This run uses the ASAP7 PDK with modified .lib files. The gates' delay, capacitance and power values were changed, so the results differ from those of the original ASAP7. The other PDK files (.lef, .gds, wire RC) are unchanged.

## config.mk

```make
export PLATFORM = asap7
export DESIGN_NAME = ifmap_loader
export DESIGN_NICKNAME = d
export VERILOG_FILES = /design/src/rtl/ai_accel_pkg.sv /design/src/rtl/vec_fifo.sv /design/src/rtl/ifmap_loader.sv
export SDC_FILE = /design/constraint.sdc
export NUM_CORES = 1
export LEC_CHECK = 0
export BUFFER_PORTS_ARGS = -buffer_cell BUFx2_ASAP7_75t_R
export CORE_MARGIN = 1.2
export CORE_UTILIZATION = 65
export CORNER = WC
export DETAILED_ROUTE_END_ITERATION = 8
export PLACE_DENSITY = 0.87
export SYNTH_ARGS = -nofsm -noshare
export SYNTH_HDL_FRONTEND = slang
export SYNTH_SLANG_ARGS = --single-unit
export WC_NLDM_LIB_FILES = /design/modified/asap7sc7p5t_AO_RVT_SS_nldm_211120.lib /design/modified/asap7sc7p5t_INVBUF_RVT_SS_nldm_220122.lib /design/modified/asap7sc7p5t_OA_RVT_SS_nldm_211120.lib /design/modified/asap7sc7p5t_SIMPLE_RVT_SS_nldm_211120.lib /design/modified/asap7sc7p5t_SEQ_RVT_SS_nldm_220123.lib
```

## constraint.sdc

```tcl
# times in ps, capacitances in fF
create_clock -name clk -period 1450 [get_ports clk]
set_clock_uncertainty 20 [all_clocks]
set_input_delay 290 -clock clk [delete_from_list [all_inputs] [get_ports clk]]
set_output_delay 290 -clock clk [all_outputs]
set_load 2 [all_outputs]
```

## src/rtl/ai_accel_pkg.sv

```systemverilog
// Shared constants and loader FSM encoding for the accelerator front end.
// Imported by the ifmap loader and reusable by the ofmap path.
package ai_accel_pkg;

    localparam int ARRAY_SIZE_DEF = 4;
    localparam int DATA_WIDTH_DEF = 8;

    typedef enum logic [1:0] {
        LD_IDLE  = 2'd0,
        LD_FILL  = 2'd1,
        LD_DRAIN = 2'd2,
        LD_DONE  = 2'd3
    } loader_state_e;

endpackage

```

## src/rtl/vec_fifo.sv

```systemverilog
// Synchronous first-word-fall-through FIFO; head_o shows the oldest entry.
// DEPTH must be a power of two so the pointers wrap naturally.
module vec_fifo #(
    parameter int WIDTH = 32,
    parameter int DEPTH = 8
) (
    input  logic                     clk,
    input  logic                     rst_n,
    input  logic                     push_i,
    input  logic                     pop_i,
    input  logic [WIDTH-1:0]         data_i,
    output logic [WIDTH-1:0]         head_o,
    output logic [$clog2(DEPTH):0]   level_o,
    output logic                     full_o,
    output logic                     empty_o
);

    localparam int AW = $clog2(DEPTH);
    localparam int LW = AW + 1;

    logic [WIDTH-1:0] mem_q [DEPTH];
    logic [AW-1:0]    wr_ptr_q;
    logic [AW-1:0]    rd_ptr_q;
    logic [LW-1:0]    level_q;

    always_ff @(posedge clk) begin
        if (!rst_n) begin
            wr_ptr_q <= '0;
            rd_ptr_q <= '0;
            level_q  <= '0;
        end else begin
            if (push_i) wr_ptr_q <= wr_ptr_q + AW'(1);
            if (pop_i)  rd_ptr_q <= rd_ptr_q + AW'(1);
            case ({push_i, pop_i})
                2'b10:   level_q <= level_q + LW'(1);
                2'b01:   level_q <= level_q - LW'(1);
                default: level_q <= level_q;
            endcase
        end
    end

    // Storage needs no reset: nothing is visible until level_q says so.
    always_ff @(posedge clk) begin
        if (push_i) mem_q[wr_ptr_q] <= data_i;
    end

    assign head_o  = mem_q[rd_ptr_q];
    assign level_o = level_q;
    assign full_o  = (level_q == LW'(DEPTH));
    assign empty_o = (level_q == '0);

endmodule

```

## src/rtl/ifmap_loader.sv

```systemverilog
// Packs host activation bytes into ARRAY_SIZE-lane vectors, buffers them, and
// feeds exactly layer_size vectors per layer to the systolic array.
module ifmap_loader
    import ai_accel_pkg::*;
#(
    parameter int ARRAY_SIZE = ARRAY_SIZE_DEF,
    parameter int DATA_WIDTH = DATA_WIDTH_DEF,
    parameter int FIFO_DEPTH = 8
) (
    input  logic                             clk,
    input  logic                             rst_n,
    input  logic                             start,
    input  logic [7:0]                       layer_size,
    input  logic [DATA_WIDTH-1:0]            in_byte,
    input  logic                             in_valid,
    output logic                             in_ready,
    input  logic                             flush,
    output logic [ARRAY_SIZE*DATA_WIDTH-1:0] ifmap_data,
    output logic                             ifmap_valid,
    input  logic                             ifmap_ready,
    output logic [$clog2(FIFO_DEPTH):0]      fifo_level,
    output logic                             busy,
    output logic                             done
);

    localparam int VEC_W  = ARRAY_SIZE * DATA_WIDTH;
    localparam int LANE_W = (ARRAY_SIZE > 1) ? $clog2(ARRAY_SIZE) : 1;

    loader_state_e state_q, state_d;
    logic [7:0]    target_q, target_d;
    logic [7:0]    packed_cnt_q, packed_cnt_d;
    logic [7:0]    sent_cnt_q, sent_cnt_d;
    logic [LANE_W-1:0] lane_idx_q, lane_idx_d;
    // The final lane is never stored: the completing byte goes straight into the push.
    logic [ARRAY_SIZE-2:0][DATA_WIDTH-1:0] lanes_q, lanes_d;

    logic [VEC_W-1:0] push_vec;
    logic [VEC_W-1:0] fifo_head;
    logic fifo_full, fifo_empty;
    logic accept, last_lane, flush_act, push, pop;

    assign in_ready    = (state_q == LD_FILL) && !fifo_full;
    assign accept      = in_valid && in_ready;
    assign last_lane   = (lane_idx_q == LANE_W'(ARRAY_SIZE - 1));
    assign flush_act   = (state_q == LD_FILL) && flush && (lane_idx_q != '0)
                         && !fifo_full && !(accept && last_lane);
    assign push        = (accept && last_lane) || flush_act;
    assign ifmap_valid = !fifo_empty && ((state_q == LD_FILL) || (state_q == LD_DRAIN));
    assign pop         = ifmap_valid && ifmap_ready;
    assign ifmap_data  = ifmap_valid ? fifo_head : '0;
    assign busy        = (state_q == LD_FILL) || (state_q == LD_DRAIN);
    assign done        = (state_q == LD_DONE);

    // Lanes below lane_idx hold earlier bytes, the current byte lands on top, the rest are zero.
    always_comb begin
        push_vec = '0;
        for (int l = 0; l < ARRAY_SIZE - 1; l++) begin
            if (l < int'(lane_idx_q)) push_vec[l*DATA_WIDTH +: DATA_WIDTH] = lanes_q[l];
        end
        if (accept) push_vec[int'(lane_idx_q)*DATA_WIDTH +: DATA_WIDTH] = in_byte;
    end

    always_comb begin
        lanes_d    = lanes_q;
        lane_idx_d = lane_idx_q;
        if (accept) begin
            if (!last_lane) lanes_d[lane_idx_q] = in_byte;
            lane_idx_d = lane_idx_q + LANE_W'(1);
        end
        if (push) lane_idx_d = '0;
    end

    always_comb begin
        state_d      = state_q;
        target_d     = target_q;
        packed_cnt_d = packed_cnt_q + 8'(push);
        sent_cnt_d   = sent_cnt_q + 8'(pop);
        case (state_q)
            LD_IDLE: begin
                if (start) begin
                    packed_cnt_d = '0;
                    sent_cnt_d   = '0;
                    if (layer_size == '0) begin
                        state_d = LD_DONE;
                    end else begin
                        target_d = layer_size;
                        state_d  = LD_FILL;
                    end
                end
            end
            LD_FILL: begin
                if (packed_cnt_d == target_q)
                    state_d = (sent_cnt_d == target_q) ? LD_DONE : LD_DRAIN;
            end
            LD_DRAIN: begin
                if (sent_cnt_d == target_q) state_d = LD_DONE;
            end
            LD_DONE:  state_d = LD_IDLE;
            default:  state_d = LD_IDLE;
        endcase
    end

    always_ff @(posedge clk) begin
        if (!rst_n) begin
            state_q      <= LD_IDLE;
            target_q     <= '0;
            packed_cnt_q <= '0;
            sent_cnt_q   <= '0;
            lane_idx_q   <= '0;
            lanes_q      <= '0;
        end else begin
            state_q      <= state_d;
            target_q     <= target_d;
            packed_cnt_q <= packed_cnt_d;
            sent_cnt_q   <= sent_cnt_d;
            lane_idx_q   <= lane_idx_d;
            lanes_q      <= lanes_d;
        end
    end

    vec_fifo #(
        .WIDTH (VEC_W),
        .DEPTH (FIFO_DEPTH)
    ) u_fifo (
        .clk     (clk),
        .rst_n   (rst_n),
        .push_i  (push),
        .pop_i   (pop),
        .data_i  (push_vec),
        .head_o  (fifo_head),
        .level_o (fifo_level),
        .full_o  (fifo_full),
        .empty_o (fifo_empty)
    );

endmodule

```

## asap7_excerpts/config.mk

```make
# Some lines of asap7/config.mk
# A value set with ?= is a default, which the design's own settings replace.
export DONT_USE_CELLS          = *x1p*_ASAP7* *xp*_ASAP7*
export DONT_USE_CELLS          += SDF* ICG*
export IO_PLACER_H             ?= M4
export IO_PLACER_V             ?= M5
export PLACE_DENSITY ?= 0.60
export MIN_ROUTING_LAYER       ?= M2
export MIN_CLK_ROUTING_LAYER   ?= M4
export MAX_ROUTING_LAYER       ?= M7
```

## asap7_excerpts/tech.lef

```lef
# Some lines of asap7/lef/asap7_tech_1x_201209.lef
LAYER M2
  TYPE ROUTING ;
  DIRECTION HORIZONTAL ;
  WIDTH 0.018 ;
  PITCH 0.045 0.036 ;
END M2
LAYER M3
  TYPE ROUTING ;
  DIRECTION VERTICAL ;
  PITCH 0.036 ;
  WIDTH 0.018 ;
END M3
LAYER M4
  TYPE ROUTING ;
  DIRECTION HORIZONTAL ;
  PITCH 0.048 ;
  WIDTH 0.024 ;
END M4
LAYER M5
  TYPE ROUTING ;
  DIRECTION VERTICAL ;
  PITCH 0.048 ;
  WIDTH 0.024 ;
END M5
LAYER M6
  TYPE ROUTING ;
  DIRECTION HORIZONTAL ;
  PITCH 0.064 ;
  WIDTH 0.032 ;
END M6
LAYER M7
  TYPE ROUTING ;
  DIRECTION VERTICAL ;
  PITCH 0.064 ;
  WIDTH 0.032 ;
  TYPE ROUTING ;
  DIRECTION VERTICAL ;
END M7
# Some lines of asap7/lef/asap7sc7p5t_28_R_1x_220121a.lef
SITE asap7sc7p5t
  CLASS CORE ;
  SIZE 0.054 BY 0.270 ;
END asap7sc7p5t
```

## asap7_excerpts/setRC.tcl

```tcl
# Some lines of asap7/setRC.tcl
# Resistance in kohm and capacitance in fF, per um of wire. Final timing uses extracted values instead.
set_layer_rc -layer M2 -resistance 4.62311E-02 -capacitance 1.84542E-01
set_layer_rc -layer M3 -resistance 3.63251E-02 -capacitance 1.53955E-01
set_layer_rc -layer M4 -resistance 2.03083E-02 -capacitance 1.89434E-01
set_layer_rc -layer M5 -resistance 1.93005E-02 -capacitance 1.71593E-01
set_layer_rc -layer M6 -resistance 1.18619E-02 -capacitance 1.76146E-01
set_layer_rc -layer M7 -resistance 1.25311E-02 -capacitance 1.47030E-01
set_wire_rc -signal -resistance 3.23151E-02 -capacitance 1.73323E-01
set_wire_rc -clock -resistance 5.13971E-02 -capacitance 1.44549E-01
```

## asap7_excerpts/modified/cells.lib

```liberty
/* modified .lib (not the original values) */
/* An excerpt, not the whole library; the values are the modified ones that the flow read. Cells:
   for some kinds of gate, the type with the most instances after synthesis of run 1. It also covers
   part of the worst setup path after synthesis of run 1. Delay tables are given for some arcs of
   that path, cut to the rows and columns near its slews and loads. Where several tables fit an
   arc's edges, the slowest sets its delay; tables that set no delay on this path are left out.
   Further tables are examples, with their first few index points only. All files have the units and
   conditions of the first. Other cells, attributes and tables are omitted. */
/* /design/modified/asap7sc7p5t_AO_RVT_SS_nldm_211120.lib (modified) */
library (asap7sc7p5t_AO_RVT_SS_nldm_211120) {
  delay_model : table_lookup;
  capacitive_load_unit (1,ff);
  leakage_power_unit : "1pW";
  time_unit : "1ps";
  voltage_unit : "1V";
  nom_voltage : 0.63;
  lu_table_template (delay_template_7x7_x1) {
    variable_1 : input_net_transition;
    variable_2 : total_output_net_capacitance;
  }
  cell (AO21x1_ASAP7_75t_R) {
    area : 0.08748;
    leakage_power () {
      value : 558.449;
    }
    pin (Y) {
      direction : output;
      function : "(A1 * A2) + (B)";
      timing () {
        related_pin : "A1";
        timing_sense : positive_unate;
        timing_type : combinational;
        cell_rise (delay_template_7x7_x1) {
          index_1 ("5, 10, 20");
          index_2 ("0.72, 1.44");
          values ( \
            "35.5691, 43.1379", \
            "37.3893, 44.9626", \
            "40.9097, 48.4336" \
          );
        }
      }
    }
    pin (A1) {
      direction : input;
      capacitance : 0.452765;
    }
    pin (A2) {
      direction : input;
      capacitance : 0.464862;
    }
    pin (B) {
      direction : input;
      capacitance : 0.465644;
    }
  }
}
/* /design/modified/asap7sc7p5t_INVBUF_RVT_SS_nldm_220122.lib (modified) */
library (asap7sc7p5t_INVBUF_RVT_SS_nldm_211120) {
  lu_table_template (delay_template_7x7_x1) {
    variable_1 : input_net_transition;
    variable_2 : total_output_net_capacitance;
  }
  cell (BUFx2_ASAP7_75t_R) {
    area : 0.0729;
    leakage_power () {
      value : 1169.26;
    }
    pin (Y) {
      direction : output;
      function : "A";
      timing () {
        related_pin : "A";
        timing_sense : positive_unate;
        timing_type : combinational;
        cell_rise (delay_template_7x7_x1) {
          index_1 ("10, 20, 40, 80");
          index_2 ("1.44, 2.88, 5.76, 11.52");
          values ( \
            "31.302, 37.6345, 49.0123, 71.3411", \
            "35.5774, 41.8528, 53.3595, 75.6007", \
            "43.6754, 49.9751, 61.4925, 83.6339", \
            "55.8033, 62.2804, 73.9487, 96.2462" \
          );
        }
      }
    }
    pin (A) {
      direction : input;
      capacitance : 0.369745;
    }
  }
  cell (INVx1_ASAP7_75t_R) {
    area : 0.04374;
    leakage_power () {
      value : 403.08;
    }
    pin (Y) {
      direction : output;
      function : "!A";
      timing () {
        related_pin : "A";
        timing_sense : negative_unate;
        timing_type : combinational;
        cell_rise (delay_template_7x7_x1) {
          index_1 ("5, 10");
          index_2 ("0.72, 1.44");
          values ( \
            "9.73731, 14.3308", \
            "11.4714, 16.0966" \
          );
        }
      }
    }
    pin (A) {
      direction : input;
      capacitance : 0.561403;
    }
  }
}
/* /design/modified/asap7sc7p5t_OA_RVT_SS_nldm_211120.lib (modified) */
library (asap7sc7p5t_OA_RVT_SS_nldm_211120) {
  lu_table_template (delay_template_7x7_x1) {
    variable_1 : input_net_transition;
    variable_2 : total_output_net_capacitance;
  }
  power_lut_template (power_template_7x7_x1) {
    variable_1 : input_transition_time;
    variable_2 : total_output_net_capacitance;
  }
  cell (OA211x2_ASAP7_75t_R) {
    area : 0.11664;
    pin (Y) {
      direction : output;
      function : "(A1 * B * C) + (A2 * B * C)";
      timing () {
        related_pin : "C";
        timing_sense : positive_unate;
        timing_type : combinational;
        when : "(A1 * A2 * B)";
        cell_fall (delay_template_7x7_x1) {
          index_1 ("10, 20, 40");
          index_2 ("1.44, 2.88");
          values ( \
            "60.3026, 66.9612", \
            "63.8711, 70.5408", \
            "71.7393, 78.3715" \
          );
        }
      }
    }
    pin (A1) {
      direction : input;
      capacitance : 0.420842;
    }
    pin (A2) {
      direction : input;
      capacitance : 0.447705;
    }
    pin (B) {
      direction : input;
      capacitance : 0.339396;
    }
    pin (C) {
      direction : input;
      capacitance : 0.348895;
    }
  }
  cell (OA21x2_ASAP7_75t_R) {
    area : 0.10206;
    leakage_power () {
      value : 1222.88;
    }
    pin (Y) {
      direction : output;
      function : "(A1 * B) + (A2 * B)";
      internal_power () {
        related_pin : "B";
        when : "(!A1 * A2)";
        rise_power (power_template_7x7_x1) {
          index_1 ("5, 10");
          index_2 ("1.44, 2.88");
          values ( \
            "0.125265, 0.130768", \
            "0.123512, 0.128821" \
          );
        }
      }
    }
    pin (A1) {
      direction : input;
      capacitance : 0.477095;
    }
    pin (A2) {
      direction : input;
      capacitance : 0.504919;
    }
    pin (B) {
      direction : input;
      capacitance : 0.494395;
    }
  }
}
/* /design/modified/asap7sc7p5t_SIMPLE_RVT_SS_nldm_211120.lib (modified) */
library (asap7sc7p5t_SIMPLE_RVT_SS_nldm_211120) {
  lu_table_template (delay_template_7x7_x1) {
    variable_1 : input_net_transition;
    variable_2 : total_output_net_capacitance;
  }
  power_lut_template (power_template_7x7_x1) {
    variable_1 : input_transition_time;
    variable_2 : total_output_net_capacitance;
  }
  cell (AND3x1_ASAP7_75t_R) {
    area : 0.08748;
    leakage_power () {
      value : 542.808;
    }
    pin (Y) {
      direction : output;
      function : "(A * B * C)";
      timing () {
        related_pin : "B";
        timing_sense : positive_unate;
        timing_type : combinational;
        cell_fall (delay_template_7x7_x1) {
          index_1 ("5, 10, 20");
          index_2 ("0.72, 1.44, 2.88, 5.76");
          values ( \
            "21.2872, 25.2997, 32.601, 46.6957", \
            "23.0361, 27.0457, 34.3671, 48.4684", \
            "26.694, 30.712, 38.0448, 52.1525" \
          );
        }
      }
    }
    pin (A) {
      direction : input;
      capacitance : 0.532208;
    }
    pin (B) {
      direction : input;
      capacitance : 0.495799;
    }
    pin (C) {
      direction : input;
      capacitance : 0.495033;
    }
  }
  cell (MAJx2_ASAP7_75t_R) {
    area : 0.13122;
    leakage_power () {
      value : 1130.07;
    }
    pin (Y) {
      direction : output;
      function : "(A * B) + (A * C) + (B * C)";
      timing () {
        related_pin : "A";
        timing_sense : positive_unate;
        timing_type : combinational;
        cell_rise (delay_template_7x7_x1) {
          index_1 ("5, 10");
          index_2 ("1.44, 2.88, 5.76");
          values ( \
            "56.4438, 66.9271, 85.0812", \
            "59.159, 69.6131, 87.7892" \
          );
        }
      }
    }
    pin (A) {
      direction : input;
      capacitance : 0.566998;
    }
    pin (B) {
      direction : input;
      capacitance : 1.06715;
    }
    pin (C) {
      direction : input;
      capacitance : 0.900273;
    }
  }
  cell (NAND2x1_ASAP7_75t_R) {
    area : 0.08748;
    leakage_power () {
      value : 703.731;
    }
    pin (Y) {
      direction : output;
      function : "(!A) + (!B)";
      timing () {
        related_pin : "B";
        timing_sense : negative_unate;
        timing_type : combinational;
        cell_fall (delay_template_7x7_x1) {
          index_1 ("40, 80");
          index_2 ("0.72, 1.44");
          values ( \
            "24.3186, 31.2714", \
            "31.1296, 40.6671" \
          );
        }
      }
      internal_power () {
        related_pin : "B";
        rise_power (power_template_7x7_x1) {
          index_1 ("5, 10");
          index_2 ("0.72, 1.44, 2.88");
          values ( \
            "0.0882554, 0.0910159, 0.093024", \
            "0.0846307, 0.0880872, 0.0904812" \
          );
        }
      }
    }
    pin (A) {
      direction : input;
      capacitance : 0.813911;
    }
    pin (B) {
      direction : input;
      capacitance : 0.813511;
    }
  }
  cell (NOR2x1_ASAP7_75t_R) {
    area : 0.08748;
    leakage_power () {
      value : 811.518;
    }
    pin (Y) {
      direction : output;
      function : "(!A * !B)";
      timing () {
        related_pin : "A";
        timing_sense : negative_unate;
        timing_type : combinational;
        cell_rise (delay_template_7x7_x1) {
          index_1 ("5, 10");
          index_2 ("0.72, 1.44");
          values ( \
            "22.1721, 29.5657", \
            "24.7671, 32.2156" \
          );
        }
      }
    }
    pin (A) {
      direction : input;
      capacitance : 0.968411;
    }
    pin (B) {
      direction : input;
      capacitance : 0.984324;
    }
  }
  cell (OR3x1_ASAP7_75t_R) {
    area : 0.08748;
    leakage_power () {
      value : 757.096;
    }
    pin (Y) {
      direction : output;
      function : "(A) + (B) + (C)";
      timing () {
        related_pin : "B";
        timing_sense : positive_unate;
        timing_type : combinational;
        cell_fall (delay_template_7x7_x1) {
          index_1 ("20, 40");
          index_2 ("0.72, 1.44");
          values ( \
            "52.4623, 58.8103", \
            "57.4676, 63.8324" \
          );
        }
      }
    }
    pin (A) {
      direction : input;
      capacitance : 0.46131;
    }
    pin (B) {
      direction : input;
      capacitance : 0.429159;
    }
    pin (C) {
      direction : input;
      capacitance : 0.429596;
    }
  }
  cell (XNOR2x2_ASAP7_75t_R) {
    area : 0.16038;
    leakage_power () {
      value : 1344.78;
    }
    pin (Y) {
      direction : output;
      function : "(A * B) + (!A * !B)";
      timing () {
        related_pin : "A";
        timing_sense : positive_unate;
        timing_type : combinational;
        when : "B";
        cell_rise (delay_template_7x7_x1) {
          index_1 ("5, 10, 20");
          index_2 ("1.44, 2.88");
          values ( \
            "39.6379, 46.953", \
            "41.2829, 48.6006", \
            "44.525, 51.8294" \
          );
        }
      }
    }
    pin (A) {
      direction : input;
      capacitance : 0.766862;
    }
    pin (B) {
      direction : input;
      capacitance : 0.729972;
    }
  }
}
/* /design/modified/asap7sc7p5t_SEQ_RVT_SS_nldm_220123.lib (modified) */
library (asap7sc7p5t_SEQ_RVT_SS_nldm_220123) {
  lu_table_template (delay_template_7x7) {
    variable_1 : input_net_transition;
    variable_2 : total_output_net_capacitance;
  }
  power_lut_template (passive_power_template_7x1) {
    variable_1 : input_transition_time;
  }
  cell (DFFHQNx1_ASAP7_75t_R) {
    area : 0.2916;
    leakage_power () {
      value : 1133.37;
    }
    pin (QN) {
      direction : output;
      function : "IQN";
      timing () {
        related_pin : "CLK";
        timing_sense : non_unate;
        timing_type : rising_edge;
        cell_rise (delay_template_7x7) {
          index_1 ("5, 10");
          index_2 ("0.72, 1.44");
          values ( \
            "115.052, 127.813", \
            "118.07, 130.822" \
          );
        }
      }
    }
    pin (CLK) {
      direction : input;
      capacitance : 0.352844;
      internal_power () {
        when : "(!D * !QN)";
        fall_power (passive_power_template_7x1) {
          index_1 ("5, 10");
          values ( \
            "0.270781, 0.269519" \
          );
        }
      }
    }
    pin (D) {
      direction : input;
      capacitance : 0.414534;
    }
    ff (IQN,IQNN) {
      clocked_on : "CLK";
      next_state : "!D";
    }
  }
}
```

(results with the modified .lib)
# After elaboration in Yosys (flattened, before gate mapping)
# Memories as Yosys holds them, arrays and structs flattened. A register that Yosys moved wholly into a read port is not among the register bits.
# Cells that the tools add are included.
# word_totals
ramBits	256
mem_count	1
out_inout_bits	40
regBits	62
inputBits	22
wordCells	90
# mem_list
name	depth	width	read_ports	rd_clocked_by_memory_dff	write_ports	line_no	source
u_fifo.mem_q	8	32	1	1	1	vec_fifo.sv:21	logic [WIDTH-1:0] mem_q [DEPTH];
# op_classes
add_sub_neg	8
n_reduce_logical	24
n_mux	24
order_cmp	5
n_eq_ne	12
bitwise_logic	3
shift	2
# op_table
operator	n
2-to-1 mux 32 bit	2
2-to-1 mux 8 bit	8
negation 5 -> 33 bit	1
variable shift 8 x 33 -> 32 bit (first input constant)	1
variable part select 8 x 33 -> 32 bit	1
bitwise mux 32 bit	1
bitwise mux 24 bit	1
adder 8 x 1 -> 8 bit	2
demux 8 bit (select 2 bit)	1
equality test 8 bit	2
logical AND 1 bit	10
equality test 2 bit (second input constant)	4
zero test 8 bit	1
2-to-1 mux 2 bit	4
case mux 2 bit (4 select lines)	1
case mux 4 bit (2 select lines)	1
adder 3 x 1 -> 3 bit (second input constant)	2
2-to-1 mux 3 bit	2
AND reduction 3 bit	2
adder 4 x 1 -> 4 bit (second input constant)	1
equality test 2 x 1 -> 1 bit (second input constant)	2
equality test 4 bit (second input constant)	1
zero test 4 bit	1
less-than comparator 1 x 2 -> 1 bit (first input constant)	2
other kinds (15)	24

# Depth between registers and ports, before layout
# Gate-level depths: netlist of run 1.
# depth
depth_word	12
mapped_depth	11
ltp_nobuf	9

# Hierarchy
# Synthesis of run 1 repeated with hierarchy kept, for this count alone.
# unflattened
hier_cells	1881
hier_area_um2	235.205
# by_module_without_submodules
mod	seq_area_each_um2	area_each_um2	n_inst	cells_per_inst
vec_fifo	78.440	181.900	1	1435
ifmap_loader	15.163	53.304	1	446

# Least setup slack after synthesis of run 1
# OpenSTA, ideal clock, no wires.
# synth_path
kind	register to output
startpoint	register (tool-made name)
endpoint	output ifmap_data[27]
path_buffers	4
setup_slack_ps	626.8
stages_incl_launch_ff	9
required_ps	1140.0
arrival_time_ps	513.2
cell_sequence	DFFHQNx1 > BUFx2 > BUFx2 > BUFx2 > BUFx2 > NAND2x1 > OA211x2 > OR3x1 > AND3x1
# synth_lines
item	line_no	source
end: declaration	ifmap_loader.sv:18	output logic [ARRAY_SIZE*DATA_WIDTH-1:0] ifmap_data,

# Use of the excerpt's cells after synthesis of run 1
# synth_cells_by_type
cell	n	area_um2
NAND2x1	346	30.268
DFFHQNx1	321	93.604
OA21x2	254	25.923
BUFx2	195	14.216
INVx1	181	7.917
OA211x2	161	18.779
AO21x1	66	5.774
OR3x1	66	5.774
NOR2x1	49	4.287
AND3x1	35	3.062
XNOR2x2	18	2.887
MAJx2	1	0.131
types not in the excerpt (24)	152	17.029
total	1845	229.650

# Cell delays on the worst setup path before layout of run 1
# OpenSTA, ideal clock, no wires.
# synth_path_start
kind	register to output
launch_clk_at_ps	0.0
# synth_arcs
cell	pins	edges	input_slew_ps	load_fF	cell_delay_ps
DFFHQNx1	CLK->QN	rise->rise	0.0	0.37	105.8
BUFx2	A->Y	rise->rise	37.9	2.04	45.5
BUFx2	A->Y	rise->rise	25.4	4.58	50.9
BUFx2	A->Y	rise->rise	45.6	7.69	70.7
BUFx2	A->Y	rise->rise	71.5	5.94	72.0
NAND2x1	B->Y	rise->fall	57.8	0.34	23.1
OA211x2	C->Y	fall->fall	26.0	0.43	61.5
OR3x1	B->Y	fall->fall	20.5	0.49	50.5
AND3x1	B->Y	fall->fall	19.2	2.00	33.3
# synth_path_end
arrival_time_ps	513.2
required_ps	1140.0
setup_slack_ps	626.8

(results with the modified .lib)
==> metrics.md, run 1 <==
| Metric | Value |
|---|---|
| Syn_area_per_cell | `0.124 um^2` |
| Max Slew Vio Count | `0` |
| Post-synthesis simple-gate area fraction | `0.227` |
| Synth warn | `1` |
| Routed wire length | `4370 um` |
| DRT iter0 DRCs | `370` |
| Yosys top cell area share | `0.408` |
| Number of synthesized register bits | `321` |
| Area leader, netlist | `DFFHQNx1` |
| # H-tree levels | `2` |
| Pre-antenna DRT Iters | `4` |
| Synth cell count leaders | `346 x NAND2x1, 321 x DFFHQNx1, 254 x OA21x2` |
| Pwr dens | `1390 mW/mm^2` |
| Slew Limit Headroom | `0.172` |
| Final Net Count | `1800` |
| Post-CTS setup buffer count | `0` |
| Hold WC Path Type | `flip-flop to flip-flop` |
| Setup CP Type | `flip-flop to primary output` |
| Sequential-to-total area share from yosys stat | `0.408` |
| Post-route minimum period | `1154 ps` |
| CP cell instances | `BUFx6f -> INVx1 -> OA211x2 -> AO21x1 -> OA211x2 -> BUFx2` |
| Core ar. | `349 um^2` |
| Static Leak | `about 1600 nW` |
| Finish-stage setup viols | `0` |
| GP Congestion | `0.549` |
| Slowest CP cell | `DFFHQNx3` |
| Syn_nets | `between 1500 and 2000` |
| RSZ-0062 raised after global routing | `false` |
| Global route total overflow | `0` |
| Layout area overhead | `3.38%` |
| Outcome | `complete, no violations` |
| Mapped cell area | `230 um^2` |
| Worst vdd ir | `487 uV` |
| Final Cycle Share | `0.796` |
| Leading post-synthesis cells by cell area | `DFFHQNx1 41%, NAND2x1 13%, OA21x2 11%` |
| I/O pins | `62` |
| Port Buffers | `61` |
| Final WS setup | `296 ps` |
| Die area | `449 um^2` |
| Clock buffer count from CTS | `45` |
| Fmax | `~0.87 GHz` |
| Antenna Nets Post-Route | `0` |
| Crit-path leading delay family | `buffers and inverters` |
| Worst-path fanout max | `57` |
| Vias per std cell | `7.91` |
| CP Capture Type | `primary output` |
| Async set-reset flop share out of synthesis | `0` |
| # resized after CTS | `0` |
| Total GRT Usage | `0.115` |
| Ant diodes | `0` |
| Die Height | `21.2 um` |
| Routed WL per cell | `2.25 um` |
| CP peak stage delay | `150 ps` |
| Largest net degree at the start of global routing | `72` |
| XOR/XNOR share of the synthesized area | `0.0182` |
| Synth unique cells | `36` |
| Initial Util | `0.658` |
| MaxCap Viol Count | `0` |
| Place WS | `504 ps` |
| TNS Setup | `0 ps` |
| Fin. Hold Viols | `0` |
| Most frequent CP cell | `OA211x2` |
| Crit path required time | `1140 ps` |
| # DRC | `0` |
| Worst-Margin Slew | `265 ps` |
| Dpl hpwl | `roughly 2800 um` |
| First-pass GRT wire length | `6960 um` |
| Worst-Skew Late Latency | `166 ps` |
| Worst Setup Start Kind | `flip-flop` |
| Hold WS | `roughly 120 ps` |
| Layout cell share with drive strength beyond 1 | `0.373` |
| Main combinational cell family by area after synthesis | `compound AO/OA/AOI/OAI gates` |
| Root buffer cell | `BUFx4` |
| Most frequent cell after synthesis | `NAND2x1` |
| TritonCTS clock tree | `built` |
| Fin util | `0.680` |
| Row cnt | `between 60 and 70` |
| Syn Inst Count | `1845` |
| Clk sinks | `321` |
| Vias in the first global route | `13800` |
| Clock Pin Slew Worst Setup and Hold Paths | `between 20 and 25 ps` |
| Crit path DAT | `844 ps` |
| Fillers | `between 1500 and 2000` |
| WP buf/inv | `3` |
| Via Count | `15300` |
| Hold-fix buffer count after cts | `0` |
| Area fraction in compound gates after synthesis | `0.248` |
| Clk buf depth | `3` |
| Die Span X | `around 21 um` |
| Adder-cell share of the synthesized area | `0.000571` |
| Synth Flop Type | `DFFHQNx1` |
[state kept, by name, summed over array words and instances, names as in the netlist, named ones only]
| register | flops |
|---|---|
| lane_idx_q | 2 |
| lanes_q | 24 |
| packed_cnt_q | 8 |
| sent_cnt_q | 8 |
| state_q | 2 |
| target_q | 8 |
| u_fifo.level_o | 4 |
| u_fifo.mem_q | 256 |
| u_fifo.rd_ptr_q | 3 |
| u_fifo.wr_ptr_q | 3 |
[layer usage]
layer  track usage  wire length [um]
M2           0.282              1670
M3           0.227              2080
M4          0.0323               541
M5          0.0191                78
M6               0                 0
M7               0                 0
[worst paths after layout]
check | start | depth (start not counted) | endpoint | slack [ps]
max | flip-flop | 6 | ifmap_data[4] | 296
min | u_fifo.mem_q[0][3] | 2 | u_fifo.mem_q[0][3] | 121
max reg2reg | lane_idx_q[0] | 8 | u_fifo.mem_q[3][3] | 489
min reg2reg | u_fifo.mem_q[0][3] | 2 | u_fifo.mem_q[0][3] | 121
[kinds of logic after synthesis]
logic type	Yosys count
XOR/XNOR	26
flip-flops	321
AND/OR/NAND/NOR	587
adder cells (fa/ha/maj)	1
buffers and inverters	380
AO/OA/AOI/OAI	530
[power breakdown]
group / switching [mW] / total [mW] / leakage [nW] / internal, mW
clock network: 0.0606 / 0.121 / 118 / 0.0601
registers: 0.00660 / 0.144 / 365 / 0.137
logic: 0.0304 / 0.0647 / 1160 / 0.0331
[cell usage in the layout (no fill, tap or decap), types with 13 or more instances in the layout]
cell,instances
NAND2x1,346
BUFx8,40
AND2x2,18
INVx1,179
NOR2x1,49
AO22x1,16
BUFx2,77
OR3x1,66
AO21x1,66
XNOR2x2,18
AO32x1,13
OA211x2,161
OR2x2,44
OA21x2,254
BUFx6f,23
AND3x1,35
DFFHQNx1,318
[stage by stage]
step,area (um^2),total power [mW],instances
2_1_floorplan,230,0.204,1845
3_3_place_gp,227,0.212,1869
5_1_grt,237,0.342,1941
6_report,237,0.330,1941
4_1_cts,237,0.330,1941
3_5_place_dp,227,0.213,1869
[final cells by class]
| type | count | area, um^2 | area share |
|---|---|---|---|
| Clock buffer | 70 | 10.4 | 0.0437 |
| Sequential cell | 321 | 93.7 | 0.395 |
| Inverter | 182 | 8.00 | 0.0337 |
| Timing Repair Buffer | 84 | 7.80 | 0.0329 |
| Tap cell | 138 | 4.02 | 0.0169 |
| Clock inverter | 2 | 0.117 | 0.000491 |
| Multi-Input combinational cell | 1144 | 113 | 0.478 |
[worst reg2reg max path, stage delays in order (launching register included)]
cell and delay [ps]:
DFFHQNx1 203, NAND2x2 134, AO22x1 105, NAND2x1 80, OR3x1 82, OR2x2 75, BUFx6f 77, NAND2x1 108
OA21x2 46
(Power assumes the default switching activity.)
==> run 2, diff against run 1 <==
Settings changed: CORE_UTILIZATION 65 to 62, PLACE_DENSITY 0.87 to 0.84.
Clock period 1450 ps to 1112 ps, I/O delays scaled along.
(results with the modified .lib)
==> metrics.md, run 2 (synthesis gave the netlist of run 1 again) <==
| Metric | Value |
|---|---|
| CP peak stage delay | `229 ps` |
| GP Congestion | `between 0.5 and 0.6` |
| Reg area | `around 94 um^2` |
| Crit-path leading delay family | `flip-flops` |
| Finish-stage setup viols | `0` |
| Clock Pin Slew Worst Setup and Hold Paths | `approximately 23 ps` |
| TNS Setup | `0 ps` |
| Max Slew Vio Count | `0` |
| Global route total overflow | `0` |
| Pwr dens | `1790 mW/mm^2` |
| Row cnt | `70` |
| Most frequent CP cell | `OA211x2` |
| Crit path required time | `870 ps` |
| # DRC | `0` |
| I/O pins | `62` |
| First-pass GRT wire length | `6760 um` |
| Vias per std cell | `~7.8` |
| WP buf/inv | `2` |
| Hold WC Path Type | `input port to flip-flop` |
| Die Span X | `around 22 um` |
| Core ar. | `362 um^2` |
| Crit path DAT | `slightly above 800 ps` |
| Slowest CP cell | `DFFHQNx3` |
| Fin. Hold Viols | `0` |
| CP Capture Type | `primary output` |
| Largest net degree at the start of global routing | `74` |
| Antenna Nets Post-Route | `0` |
| Static Leak | `1650 nW` |
| Multi-input gate area | `~110 um^2` |
| Clk sinks | `321` |
| Worst-Skew Late Latency | `between 150 and 200 ps` |
| Ant diodes | `0` |
| Clk buf depth | `3` |
| Final Cycle Share | `0.951` |
| Clock buffer count from CTS | `between 40 and 50` |
| Worst-Margin Slew | `263 ps` |
| # resized after CTS | `0` |
| Die Height | `21.6 um` |
| Max reg flops | `roughly 260` |
| Routed WL per cell | `2.19 um` |
| Layout area overhead | `3.74%` |
| Pre-antenna DRT Iters | `4` |
| Worst Setup Start Kind | `flip-flop` |
| Fillers | `1778` |
| Final Net Count | `~1800` |
| Dpl hpwl | `roughly 2700 um` |
| Largest Register | `u_fifo.mem_q` |
| Root buffer cell | `BUFx4` |
| Die area | `469 um^2` |
| Port Buffers | `slightly above 60` |
| Setup CP Type | `flip-flop to primary output` |
| DRT iter0 DRCs | `301` |
| Via Count | `15200` |
| MaxCap Viol Count | `0` |
| Most common cell after layout, fill and taps aside | `NAND2x1` |
| # H-tree levels | `2` |
| Fmax | `0.946 GHz` |
| Worst-path fanout max | `40` |
| Vias in the first global route | `13600` |
| Layout cell share with drive strength beyond 1 | `0.377` |
| Post-route minimum period | `1057 ps` |
| TritonCTS clock tree | `built` |
| Regs by FF count | `u_fifo.mem_q x256, lanes_q x24` |
| Slew Limit Headroom | `0.177` |
| Dpl cell area | `roughly 230 um^2` |
| RSZ-0062 raised after global routing | `false` |
| Most frequent cells in the layout | `346 x NAND2x1, 318 x DFFHQNx1, 254 x OA21x2, 179 x INVx1, 161 x OA211x2` |
| Routed wire length | `roughly 4300 um` |
| Outcome | `complete, no violations` |
| Hold-fix buffer count after cts | `0` |
| CP cell instances | `INVx2 -> OA211x2 -> OR3x1 -> OA211x2 -> BUFx2` |
| Design area | `238 um^2` |
| Worst vdd ir | `about 820 uV` |
| Initial Util | `0.634` |
| Total GRT Usage | `0.110` |
| Post-CTS setup buffer count | `0` |
[run 2: area by class of cell]
| cell class | instances | area share |
|---|---|---|
| clock buffers | 76 | 0.0439 |
| clock inverters | 3 | 0.000857 |
| multi-input cells | 1144 | 0.476 |
| well taps | 140 | 0.0171 |
| flip-flops and latches | 321 | 0.393 |
| inverters | 182 | 0.0336 |
| repair buffers | 88 | 0.0352 |
[run 2: final timing paths]
path | startpoint | endpoint | slack (ps) | depth (start not counted)
max | flip-flop | ifmap_data[6] | 55 | 5
min reg2reg | u_fifo.mem_q[0][15] | u_fifo.mem_q[0][15] | 121 | 2
max reg2reg | lane_idx_q[0] | u_fifo.mem_q[6][24] | 191 | 8
min | layer_size[7] | target_q[7] | 81 | 2
[run 2: metrics by stage]
stage | setup WS (ps) | power (mW) | utilization | instances | hold slack (ps)
detailed placement | 198 | 0.275 | 0.628 | 1875 | 120
CTS | 60.6 | 0.428 | 0.658 | 1954 | 73.0
global placement | 216 | 0.273 | 0.628 | 1875 | 120
global route | 25.0 | 0.443 | 0.658 | 1954 | 63.0
floorplan | 298 | 0.265 | - | 1845 | 117
finish | 55.0 | 0.427 | 0.658 | 1954 | 80.7
[run 2: per-layer routing]
| layer | GRT usage | routed length [um] |
|---|---|---|
| M6 | 0 | 0 |
| M7 | 0 | 0 |
| M3 | 0.224 | 2060 |
| M4 | 0.0254 | 478 |
| M5 | 0.0206 | 94 |
| M2 | 0.265 | 1650 |
[run 2: where the power goes]
part	internal, mW	total [mW]	switching (mW)
clock network	0.0776	0.157	0.0795
registers	0.179	0.188	0.00887
logic	0.0434	0.0815	0.0369
==> run 3, diff against run 2 <==
Settings changed: CORE_UTILIZATION 62 to 40, PLACE_DENSITY 0.84 to 0.6.
(results with the modified .lib)
==> metrics.md, run 3 (synthesis gave the netlist of run 1 again) <==
| Metric | Value |
|---|---|
| DRT iter0 DRCs | `~340` |
| Slew Limit Headroom | `0.122` |
| Most frequent cells in the layout | `346 x NAND2x1, 318 x DFFHQNx1, 254 x OA21x2, 179 x INVx1, 161 x OA211x2` |
| GP Congestion | `0.545` |
| Worst Setup Start Kind | `flip-flop` |
| Dpl cell area | `228 um^2` |
| Final Net Count | `1780` |
| Non-filler cells, final | `1950` |
| Static Leak | `around 1700 nW` |
| Largest net degree at the start of global routing | `90` |
| Dpl cells | `1909` |
| Finish-stage setup viols | `0` |
| Place WS | `208 ps` |
| Reg2Reg Depth | `9` |
| Root buffer cell | `BUFx8` |
| Hold Path Origin | `layer_size[5]` |
| Regs by FF count | `u_fifo.mem_q x256, lanes_q x24` |
| First-pass GRT wire length | `7150 um` |
| Core ar. | `567 um^2` |
| Outcome | `complete, no violations` |
| Slowest CP cell | `DFFHQNx3` |
| WP buf/inv | `2` |
| FF-to-FF Start | `state_q[1]` |
| Fmax | `0.961 GHz` |
| I/O pins | `62` |
| Fin. Hold Viols | `0` |
| Critical Path Stages | `6` |
| Clk sinks | `between 300 and 400` |
| Most common cell after layout, fill and taps aside | `NAND2x1` |
| Clock buffer count from CTS | `23` |
| Most frequent CP cell | `OA211x2` |
| Routed wire length | `4680 um` |
| Die Height | `26.4 um` |
| Antenna Nets Post-Route | `0` |
| # H-tree levels | `1` |
| Max Slew Vio Count | `0` |
| Worst hold path depth | `2` |
| Flop-to-flop setup slack | `185 ps` |
| Fin util | `0.419` |
| Die area | `about 700 um^2` |
| Hold WS | `~99 ps` |
| Layout area overhead | `3.49%` |
| # resized after CTS | `0` |
| Pwr dens | `1800 mW/mm^2` |
| Vias per std cell | `7.69` |
| Port Buffers | `61` |
| Post-route minimum period | `approximately 1000 ps` |
| Worst vdd ir | `between 600 and 700 uV` |
| Pre-antenna DRT Iters | `4` |
| Crit-path leading delay family | `flip-flops` |
| Clock Pin Slew Worst Setup and Hold Paths | `23 ps` |
| Crit path DAT | `798 ps` |
| Max reg flops | `256` |
| TNS Setup | `0 ps` |
| Design area | `between 200 and 250 um^2` |
| Final WS setup | `71.4 ps` |
| Post-CTS setup buffer count | `0` |
| CP peak stage delay | `202 ps` |
| Clk buf depth | `3` |
| Worst-path fanout max | `89` |
| Fillers | `2785` |
| Vias in the first global route | `13200` |
| Via Count | `15000` |
| CP Capture Type | `primary output` |
| RSZ-0062 raised after global routing | `false` |
| Worst-Margin Slew | `281 ps` |
| Total power | `0.428 mW` |
| Crit path required time | `approximately 870 ps` |
| Initial Util | `0.405` |
| Setup CP Type | `flip-flop to primary output` |
| # DRC | `0` |
| Layout cell share with drive strength beyond 1 | `0.363` |
| Hold-fix buffer count after cts | `0` |
| CP cell instances | `BUFx6f -> NAND2x1 -> OA211x2 -> OR3x1 -> OA211x2 -> BUFx2` |
| TritonCTS clock tree | `built` |
| Hold WC Path Type | `input port to flip-flop` |
| Worst-Skew Late Latency | `149 ps` |
| Global route total overflow | `0` |
| Final Cycle Share | `0.936` |
| Total GRT Usage | `0.0791` |
| Ant diodes | `0` |
| Routed WL per cell | `about 2.4 um` |
| Largest Register | `u_fifo.mem_q` |
| Row cnt | `88` |
| Dpl hpwl | `2810 um` |
| MaxCap Viol Count | `0` |
| Die Span X | `around 26 um` |
## run 3: worst register-to-register path: stages (launching register included)
cell and delay [ps]:
DFFHQNx1 193, INVx1 58, AO211x2 94, INVx2 35, NAND2x1 91, NOR2x1 177
AND2x2 72, AO21x1 85, OR2x2 59, OA21x2 30
## run 3: metal layers
layer / global-route usage / wire length, um
M2: 0.200 / 2040
M5: 0.0110 / 89
M6: 0 / 0
M7: 0 / 0
M3: 0.159 / 2230
M4: 0.0132 / 322
## run 3: power by group
part	internal (mW)	switching [mW]	leakage [nW]
combinational	0.0432	0.0378	1160
clock	0.0750	0.0827	121
sequential	0.179	0.00853	365
## run 3: path summary, 6_finish.rpt
check                                            to
worst max-delay path                 ifmap_data[19]
worst min-delay path                    target_q[5]
worst max register to register   u_fifo.mem_q[0][6]
worst min register to register  u_fifo.mem_q[0][22]
## run 3: area by class of cell
type,instances,area (um^2),area share
inverter,182,8.00,0.0337
clock buffer,35,8.85,0.0372
sequential,321,93.7,0.394
multi-input combinational,1144,113,0.477
clock inverter,6,0.467,0.00196
tap,176,5.13,0.0216
timing repair buffer,86,8.09,0.0340
